<file path="src/rtl/uart_pkg.sv">
// Shared definitions for the buffered UART transmitter: FSM states and parity modes.
package uart_pkg;

  typedef enum logic [2:0] {
    IDLE,
    START,
    DATA,
    PAR,
    STOP
  } state_t;

  localparam int PAR_NONE = 0;
  localparam int PAR_ODD  = 1;
  localparam int PAR_EVEN = 2;

endpackage

</file>
<file path="src/rtl/sync_fifo.sv">
// Single-clock FIFO with occupancy count; depth must be a power of two so the
// pointers wrap naturally.
module sync_fifo #(
  parameter int WIDTH = 8,
  parameter int DEPTH = 16
) (
  input  logic                       clk,
  input  logic                       rst,
  input  logic                       wr_en,
  input  logic [WIDTH-1:0]           wr_data,
  input  logic                       rd_en,
  output logic [WIDTH-1:0]           rd_data,
  output logic                       full,
  output logic                       empty,
  output logic [$clog2(DEPTH):0]     count
);

  localparam int AW = $clog2(DEPTH);
  localparam int CW = AW + 1;

  logic [WIDTH-1:0] mem [DEPTH];
  logic [AW-1:0]    wr_ptr;
  logic [AW-1:0]    rd_ptr;
  logic             push;
  logic             pop;

  // Writes are refused whenever full, even if a pop frees a slot this cycle.
  assign push    = wr_en && !full;
  assign pop     = rd_en && !empty;
  assign full    = (count == CW'(DEPTH));
  assign empty   = (count == '0);
  assign rd_data = mem[rd_ptr];

  always_ff @(posedge clk) begin
    if (push) mem[wr_ptr] <= wr_data;
  end

  always_ff @(posedge clk or posedge rst) begin
    if (rst) begin
      wr_ptr <= '0;
      rd_ptr <= '0;
      count  <= '0;
    end else begin
      if (push) wr_ptr <= wr_ptr + AW'(1);
      if (pop)  rd_ptr <= rd_ptr + AW'(1);
      case ({push, pop})
        2'b10:   count <= count + CW'(1);
        2'b01:   count <= count - CW'(1);
        default: count <= count;
      endcase
    end
  end

endmodule

</file>
<file path="src/rtl/uart_tx_fifo.sv">
// UART transmitter fed by a character FIFO; frames are start, LSB-first data,
// optional parity and one or two stop bits, all with a registered txd.
module uart_tx_fifo
  import uart_pkg::*;
#(
  parameter int DATA_BITS  = 8,
  parameter int FIFO_DEPTH = 16,
  parameter int CLK_DIV    = 434,
  parameter int PARITY     = 0,
  parameter int STOP_BITS  = 1
) (
  input  logic                          clk,
  input  logic                          rst,
  input  logic                          wr_en,
  input  logic [DATA_BITS-1:0]          wr_data,
  output logic                          full,
  output logic                          empty,
  output logic [$clog2(FIFO_DEPTH):0]   count,
  output logic                          overflow,
  output logic                          busy,
  output logic                          tx_done,
  output logic                          txd
);

  localparam int CW = $clog2(CLK_DIV);
  localparam int BW = $clog2(DATA_BITS);
  localparam logic [CW-1:0] CNT_LAST  = CW'(CLK_DIV - 1);
  localparam logic [CW-1:0] CNT_DONE  = CW'(CLK_DIV - 2);
  localparam logic [BW-1:0] DATA_LAST = BW'(DATA_BITS - 1);
  localparam logic [BW-1:0] STOP_LAST = BW'(STOP_BITS - 1);
  localparam logic          ODD_INV   = (PARITY == PAR_ODD);

  state_t               state;
  logic [CW-1:0]        cnt;
  logic [BW-1:0]        bit_idx;
  logic [DATA_BITS-1:0] shift;
  logic                 par_bit;
  logic [DATA_BITS-1:0] fifo_rdata;
  logic                 pop;

  assign pop = (state == IDLE) && !empty;

  sync_fifo #(
    .WIDTH (DATA_BITS),
    .DEPTH (FIFO_DEPTH)
  ) u_fifo (
    .clk     (clk),
    .rst     (rst),
    .wr_en   (wr_en),
    .wr_data (wr_data),
    .rd_en   (pop),
    .rd_data (fifo_rdata),
    .full    (full),
    .empty   (empty),
    .count   (count)
  );

  always_ff @(posedge clk or posedge rst) begin
    if (rst) overflow <= 1'b0;
    else if (wr_en && full) overflow <= 1'b1;
  end

  always_ff @(posedge clk or posedge rst) begin
    if (rst) begin
      state   <= IDLE;
      txd     <= 1'b1;
      busy    <= 1'b0;
      tx_done <= 1'b0;
      cnt     <= '0;
      bit_idx <= '0;
      shift   <= '0;
      par_bit <= 1'b0;
    end else begin
      // Registered pulse: raised one cycle early so it lands on the last STOP cycle.
      tx_done <= (state == STOP) && (cnt == CNT_DONE) && (bit_idx == STOP_LAST);
      case (state)
        IDLE: begin
          cnt <= '0;
          if (!empty) begin
            shift   <= fifo_rdata;
            par_bit <= (^fifo_rdata) ^ ODD_INV;
            txd     <= 1'b0;
            busy    <= 1'b1;
            state   <= START;
          end
        end
        START: begin
          if (cnt == CNT_LAST) begin
            cnt     <= '0;
            bit_idx <= '0;
            txd     <= shift[0];
            shift   <= shift >> 1;
            state   <= DATA;
          end else begin
            cnt <= cnt + CW'(1);
          end
        end
        DATA: begin
          if (cnt == CNT_LAST) begin
            cnt <= '0;
            if (bit_idx == DATA_LAST) begin
              bit_idx <= '0;
              if (PARITY != PAR_NONE) begin
                txd   <= par_bit;
                state <= PAR;
              end else begin
                txd   <= 1'b1;
                state <= STOP;
              end
            end else begin
              bit_idx <= bit_idx + BW'(1);
              txd     <= shift[0];
              shift   <= shift >> 1;
            end
          end else begin
            cnt <= cnt + CW'(1);
          end
        end
        PAR: begin
          if (cnt == CNT_LAST) begin
            cnt     <= '0;
            bit_idx <= '0;
            txd     <= 1'b1;
            state   <= STOP;
          end else begin
            cnt <= cnt + CW'(1);
          end
        end
        STOP: begin
          if (cnt == CNT_LAST) begin
            cnt <= '0;
            if (bit_idx == STOP_LAST) begin
              bit_idx <= '0;
              busy    <= 1'b0;
              state   <= IDLE;
            end else begin
              bit_idx <= bit_idx + BW'(1);
            end
          end else begin
            cnt <= cnt + CW'(1);
          end
        end
        default: begin
          txd   <= 1'b1;
          busy  <= 1'b0;
          state <= IDLE;
        end
      endcase
    end
  end

endmodule

</file>
<file path="config.mk">
export PLATFORM = asap7
export DESIGN_NAME = uart_tx_fifo
export DESIGN_NICKNAME = d
export VERILOG_FILES = /design/src/rtl/uart_pkg.sv /design/src/rtl/sync_fifo.sv /design/src/rtl/uart_tx_fifo.sv
export SDC_FILE = /design/constraint.sdc
export NUM_CORES = 1
export LEC_CHECK = 0
export ABC_AREA = 1
export BUFFER_PORTS_ARGS = -buffer_cell BUFx3_ASAP7_75t_R
export CAP_MARGIN = 30
export CORE_MARGIN = 1.5
export CORE_UTILIZATION = 30
export CORNER = BC
export CTS_CLUSTER_SIZE = 8
export DETAILED_ROUTE_END_ITERATION = 7
export PLACE_DENSITY = 0.52
export SYNTH_ARGS = -nofsm -noshare
export SYNTH_HDL_FRONTEND = slang
export SYNTH_SLANG_ARGS = --single-unit
</file>
<file path="constraint.sdc">
# times in ps, capacitances in fF
create_clock -name clk -period 270 [get_ports clk]
set_input_delay 0 -clock clk [delete_from_list [all_inputs] [get_ports clk]]
set_output_delay 0 -clock clk [all_outputs]
set_load 0.5 [all_outputs]
</file>
==> flow_metrics.py, run 1 <==
metrics = {
    "synth": {
        "ys_top_cells_by_count": "AO21x1 (139), DFFHQNx1 (128), OA21x2 (106), NAND2x1 (102), INVx1 (58)",
        "synth_seq_cells": 168,
        "yosysMostFrequentCell": "AO21x1",
        "yosysWarningCount": 1,
        "yosysTopAreaCell": "DFFHQNx1",
        "netlist_top_cells_area": "DFFHQNx1 (31%), DFFASRHQNx1 (13%), AO21x1 (10%)",
        "netlist_instances": 883,
        "synth_area_um2": 120,
        "synthFlopType": "DFFHQNx1",
        "synth_top_area_share_pct": 31.0,
        "yosysSeqAreaShare_pct": 43.6,
        "synth_cell_type_count": 41,
        "async_flop_share_pct": 23.8,
        "synth_area_per_cell_um2": 0.136,
    },
    "place": {
        "placed_cell_area_um2": 124,
        "portBuffers": 21,
        "dp_hpwl_mm": 1.64,
        "gp_congestion": 0.548,
    },
    "detailed_routing": {
        "routed_wl_mm": 2.51,
        "dr_total_vias": 7842,
        "wl_m4_um": 126,
        "viasPerCell": 7.00,
        "ant_nets": 0,
        "drtPass1Iterations": 3,
        "m3WireLength_mm": 1.18,
        "maxUsedRoutingLayer": "M5",
        "route.detailed.drc": 0,
        "wl_m2_mm": 1.17,
        "drt_iter0_markers": 132,
        "post_drt_wl_per_cell_um": 2.24,
    },
    "timing": {
        "hold_viol": 2,
        "fin_crit_ps": 249,
        "tightest_slew_ps": 162,
        "hold_ws_ps": -0.697,
        "clock_skew_ps": 5.69,
        "rsz0062_at_grt": "no",
        "slew_headroom_pct": 49.2,
        "final.setup.tns_ps": 0,
        "slew_viol_final": 0,
        "setup_viol": 0,
        "period_share_pct": 92.1,
        "clock.fmax_ghz": 4.02,
    },
    "final_layout": {
        "area_growth_pct": 11.8,
        "fill_cells": 1814,
        "fin_util_pct": 34.2,
        "nets": 973,
        "ff_latch_area_um2": 52.5,
        "final_area_um2": 134,
        "drive_gt1_share_pct": 30.7,
        "multiInputGateArea_um2": 59.5,
        "antennaDiodeCount": 0,
    },
    "clocking": {
        "cts_sinks": 168,
        "cts_tree": "done",
        "ctsRootBufferMaster": "BUFx4",
        "clockBufferDepth": 2,
        "clk_pin_slew_ps": 13,
        "cts_resized": 0,
        "clk_latency_ps": 66,
        "htreeDepth": 4,
        "cts_buffers": 17,
    },
    "global_route": {
        "grtUsageTotal_pct": 5.85,
        "gr-total-overflow": 0,
        "grt_pass1_vias": 7037,
        "grt_max_degree": 33,
        "grt_pass1_wl_mm": 3.91,
    },
    "floorplan": {
        "die_y_um": 23.0,
        "initial_utilization_pct": 30.6,
        "fp-row-count": 73,
        "die_x_um": 23.0,
        "coreArea_um2": 394,
        "boundaryPins": 22,
        "dieArea_um2": 530,
    },
    "worst_setup_path": {
        "critical-path-slowest-cell": "DFFASRHQNx1",
        "timing.rr.end": "u_fifo.count[4]",
        "startpoint_type": "flip-flop",
        "critical_path_peak_fanout": 5,
        "worstPathRequired_ps": 319,
        "reg2reg_from": "u_fifo.count[3]",
        "crit_top_cell": "NAND2x2",
        "rr_worst_depth": 12,
        "worstPathArrival_ps": 298,
        "critPathCaptureType": "flip-flop",
        "reg2reg_slack_ps": 21,
        "crit_type": "flip-flop to flip-flop",
        "critical_path.cell_chain": "NAND2x2, INVx1, NAND2x2, OAI21x1, NAND2x2, INVx3, FAx1, INVx1, NAND3x1, OAI21x1, XOR2x2, AOI21x1",
        "max_stage_delay_ps": 54,
    },
    "power_and_ir_drop": {
        "ir_drop_uv": 8390,
        "pwr_density_cell_nw_per_um2": 31000,
        "power.total_w": 0.00417,
        "p_leak_nw": 83.1,
    },
    "status": {
        "outcome": "complete, but fails checks",
        "violations": "hold timing",
    },
    "min_path": {
        "holdCritPathClass": "input pin to async pin",
    },
    "flow_run": {
        "drv_cap": 0,
    },
}
-- per-stage QoR --
step,setup slack (ps),instances
2_1_floorplan,35.6,922
3_3_place_gp,28.7,1049
3_5_place_dp,25.9,1049
4_1_cts,21.2,1120
5_1_grt,7.66,1120
6_report,21.3,1120
-- layout make-up --
cell class / instances / area share [%]
inverter: 62 / 2.08
clock inverter: 9 / 1.52
tie: 40 / 1.30
multi-input combinational: 595 / 44.2
timing repair buffer: 77 / 4.63
tap: 146 / 3.17
sequential: 168 / 39.0
clock buffer: 23 / 4.03
-- per-layer routing --
metal | up-vias | global-route usage, %
M1 | 3082 | -
M2 | 4485 | 15.0
M3 | 244 | 10.9
M4 | 31 | 1.56
M5 | 0 | 1.14
M6 | 0 | 0
M7 | - | 0
-- placed cells by master, fill, tap and decap left out, types with 2 or more instances in the layout --
| master | Yosys | final |
|---|---|---|
| NAND3x1 | 3 | 3 |
| INVx5 | 0 | 3 |
| AND2x2 | 11 | 11 |
| BUFx3 | 12 | 37 |
| OR4x1 | 2 | 2 |
| NAND2x2 | 14 | 14 |
| CKINVDCx6p67 | 0 | 2 |
| XOR2x2 | 13 | 13 |
| BUFx10 | 0 | 16 |
| TIEHIx1 | 1 | 40 |
| OA21x2 | 106 | 106 |
| OR2x2 | 23 | 23 |
| AO21x1 | 139 | 139 |
| INVx2 | 2 | 2 |
| OAI21x1 | 27 | 27 |
| AOI221x1 | 4 | 4 |
| OA22x2 | 10 | 10 |
| AND4x1 | 11 | 11 |
| AOI21x1 | 21 | 21 |
| DFFHQNx1 | 128 | 128 |
| BUFx2 | 32 | 40 |
| NOR2x1 | 57 | 57 |
| CKINVDCx5p33 | 0 | 3 |
| BUFx24 | 0 | 4 |
| DFFASRHQNx1 | 40 | 40 |
| OR3x1 | 5 | 5 |
| OA211x2 | 4 | 4 |
| INVx1 | 58 | 58 |
| NAND2x1 | 102 | 102 |
| AO221x1 | 5 | 5 |
| AND3x1 | 26 | 26 |
| AND3x4 | 2 | 2 |
| INVx3 | 2 | 3 |
-- critical path: cells and delay by family, from the launching register on --
family,cells,cell delay (ps)
AO/OA/AOI/OAI,3,33
XOR/XNOR,1,20
adder cells (fa/ha/maj),1,16
buffers and inverters,3,36
flip-flops,1,54
AND/OR/NAND/NOR,4,71
-- power breakdown --
group          internal [W]  switching, W  total (W)
combinational      0.000732      0.000578    0.00131
sequential          0.00157      0.000257    0.00183
clock              0.000605      0.000420    0.00103
-- timing repair --
action / in CTS / in global routing
setup buffers: 0 / 0
hold buffers: 39 / 0
endpoints found under the hold margin: 160 / 0
-- worst max path at each step --
stage	startpoint	endpoint	slack [ps]	cells past startpoint
6_report	u_fifo.count[3]	u_fifo.count[4]	21	12
5_1_grt	u_fifo.count[3]	u_fifo.count[4]	8	12
4_1_cts	u_fifo.count[3]	u_fifo.count[4]	21	12
3_5_place_dp	u_fifo.count[3]	u_fifo.count[4]	26	12
3_3_place_gp	u_fifo.count[3]	u_fifo.count[4]	29	12
2_1_floorplan	u_fifo.count[2]	u_fifo.count[4]	36	13
-- cell families (layout without fill, tap and decap cells) --
logic type / Yosys count / count (layout) / share of synthesized area, %
AO/OA/AOI/OAI: 321 / 321 / 27.3
other: 1 / 40 / 0.0364
XOR/XNOR: 14 / 14 / 1.87
AND/OR/NAND/NOR: 259 / 259 / 20.1
buffers and inverters: 119 / 171 / 6.88
adder cells (fa/ha/maj): 1 / 1 / 0.170
flip-flops: 168 / 168 / 43.6
-- flip-flops by register name (all words and copies together), names as in the netlist, 3 cells and up --
signal / cells
bit_idx: 3
shift: 8
u_fifo.rd_ptr: 4
cnt: 9
u_fifo.count: 5
u_fifo.wr_ptr: 4
u_fifo.mem: 128
state: 3
(Power assumes the default switching activity.)
==> run 2, diff against run 1 <==
- BUFFER_PORTS_ARGS: -buffer_cell BUFx3_ASAP7_75t_R -> not set
- DONT_BUFFER_PORTS: not set -> 1
- PLACE_DENSITY: 0.52 -> 0.51
==> flow_metrics.py, run 2 (same netlist as run 1, synthesis figures left out) <==
metrics = {
    "place": {
        "gp_congestion": 0.539,
        "portBuffers": 0,
        "dp_hpwl_mm": 1.67,
    },
    "timing": {
        "setup_viol": 0,
        "tightest_slew_ps": 97.7,
        "clock.fmax_ghz": 4.07,
        "hold_viol": 0,
        "rsz0062_at_grt": "no",
        "fin_crit_ps": 245,
        "final.setup.tns_ps": 0,
        "slew_viol_final": 0,
        "period_share_pct": 90.9,
        "clock_skew_ps": 11.6,
        "slew_headroom_pct": 69.5,
    },
    "worst_setup_path": {
        "startpoint_type": "flip-flop",
        "worstPathArrival_ps": 299,
        "reg2reg_slack_ps": 25,
        "crit_type": "flip-flop to flip-flop",
        "critPathCaptureType": "flip-flop",
        "worstPathRequired_ps": 324,
        "critical_path_peak_fanout": 5,
    },
    "floorplan": {
        "boundaryPins": 22,
        "coreArea_um2": 394,
        "initial_utilization_pct": 30.6,
        "die_x_um": 23.0,
        "fp-row-count": 73,
        "die_y_um": 23.0,
        "dieArea_um2": 530,
    },
    "power_and_ir_drop": {
        "p_leak_nw": 81.7,
        "ir_drop_uv": 6170,
        "power.total_w": 0.00410,
        "pwr_density_cell_nw_per_um2": 30800,
    },
    "detailed_routing": {
        "dr_total_vias": 7902,
        "route.detailed.drc": 0,
        "drt_iter0_markers": 194,
        "viasPerCell": 7.06,
        "ant_nets": 0,
        "drtPass1Iterations": 4,
        "routed_wl_mm": 2.54,
        "post_drt_wl_per_cell_um": 2.27,
    },
    "final_layout": {
        "top_register": "u_fifo.mem",
        "largest_reg_flops": 128,
        "biggestRegsByFlops": "u_fifo.mem x128, cnt x9, shift x8",
        "fill_cells": 1825,
        "final_common_cell": "AO21x1",
        "area_growth_pct": 10.7,
        "drive_gt1_share_pct": 30.7,
        "multiInputGateArea_um2": 59.5,
        "antennaDiodeCount": 0,
        "ff_latch_area_um2": 52.5,
        "nets": 973,
        "layout_common_cells": "AO21x1 (139), DFFHQNx1 (128), OA21x2 (106)",
    },
    "min_path": {
        "holdCritPathClass": "input pin to async pin",
    },
    "clocking": {
        "cts_hold_buf": 60,
        "cts_buffers": 17,
        "cts_setup_buffers": 0,
        "ctsRootBufferMaster": "BUFx4",
        "clk_pin_slew_ps": 15,
        "cts_sinks": 168,
        "cts_tree": "done",
        "clockBufferDepth": 2,
        "htreeDepth": 4,
        "cts_resized": 0,
        "clk_latency_ps": 71,
    },
    "status": {
        "outcome": "complete, no violations",
    },
    "global_route": {
        "grt_max_degree": 34,
        "grt_pass1_vias": 6925,
        "gr-total-overflow": 0,
        "grt_pass1_wl_mm": 3.89,
        "grtUsageTotal_pct": 5.82,
    },
    "flow_run": {
        "drv_cap": 0,
    },
}
-- run 2: area by class of cell --
cell class / count / share of cell area, %
multi-input combinational: 595 / 44.7
sequential: 168 / 39.4
timing repair buffer: 77 / 4.40
clock buffer: 25 / 3.85
tap: 146 / 3.20
inverter: 62 / 2.10
tie: 40 / 1.31
clock inverter: 7 / 1.04
-- run 2: worst max-delay path, cell delays in order (launching register included) --
cell         delay (ps)
DFFASRHQNx1          54
NAND2x2              19
INVx1                13
NAND2x2              15
OAI21x1              15
NAND2x2              20
INVx3                10
FAx1                 16
INVx1                13
NAND3x1              18
OAI21x1               9
XOR2x2               20
AOI21x1               8
-- run 2: worst paths after layout --
kind | startpoint | end | cells past startpoint
max reg2reg | u_fifo.count[3] | u_fifo.count[4] | 12
min reg2reg | shift[7] | shift[7] | 1
min in group clk | wr_data[1] | u_fifo.mem[3][1] | 5
max in group asynchronous | rst | txd | 7
min | rst | u_fifo.wr_ptr[1] | 7
max | u_fifo.count[3] | u_fifo.count[4] | 12
-- run 2: layer usage --
| layer | wire length [um] | global-route usage (%) |
|---|---|---|
| M2 | 1230 | 15.2 |
| M3 | 1160 | 10.6 |
| M4 | 103 | 1.43 |
| M5 | 38 | 1.31 |
| M6 | 0 | 0 |
| M7 | 0 | 0 |
-- run 2: power by group --
group / internal, W / switching, W / total [W]
clock: 0.000553 / 0.000402 / 0.000954
sequential: 0.00157 / 0.000259 / 0.00183
combinational: 0.000729 / 0.000588 / 0.00132
-- run 2: through the flow --
stage	hold slack, ps	cell area (um2)	instances	util (%)	setup WS (ps)
3_5_place_dp	2.94	122	1028	31.1	24.6
2_1_floorplan	2.30	122	922	-	35.6
6_report	2.16	133	1120	33.8	24.6
3_3_place_gp	2.85	122	1028	31.1	28.1
5_1_grt	1.13	133	1120	33.8	13.6
4_1_cts	1.25	133	1120	33.8	25.4
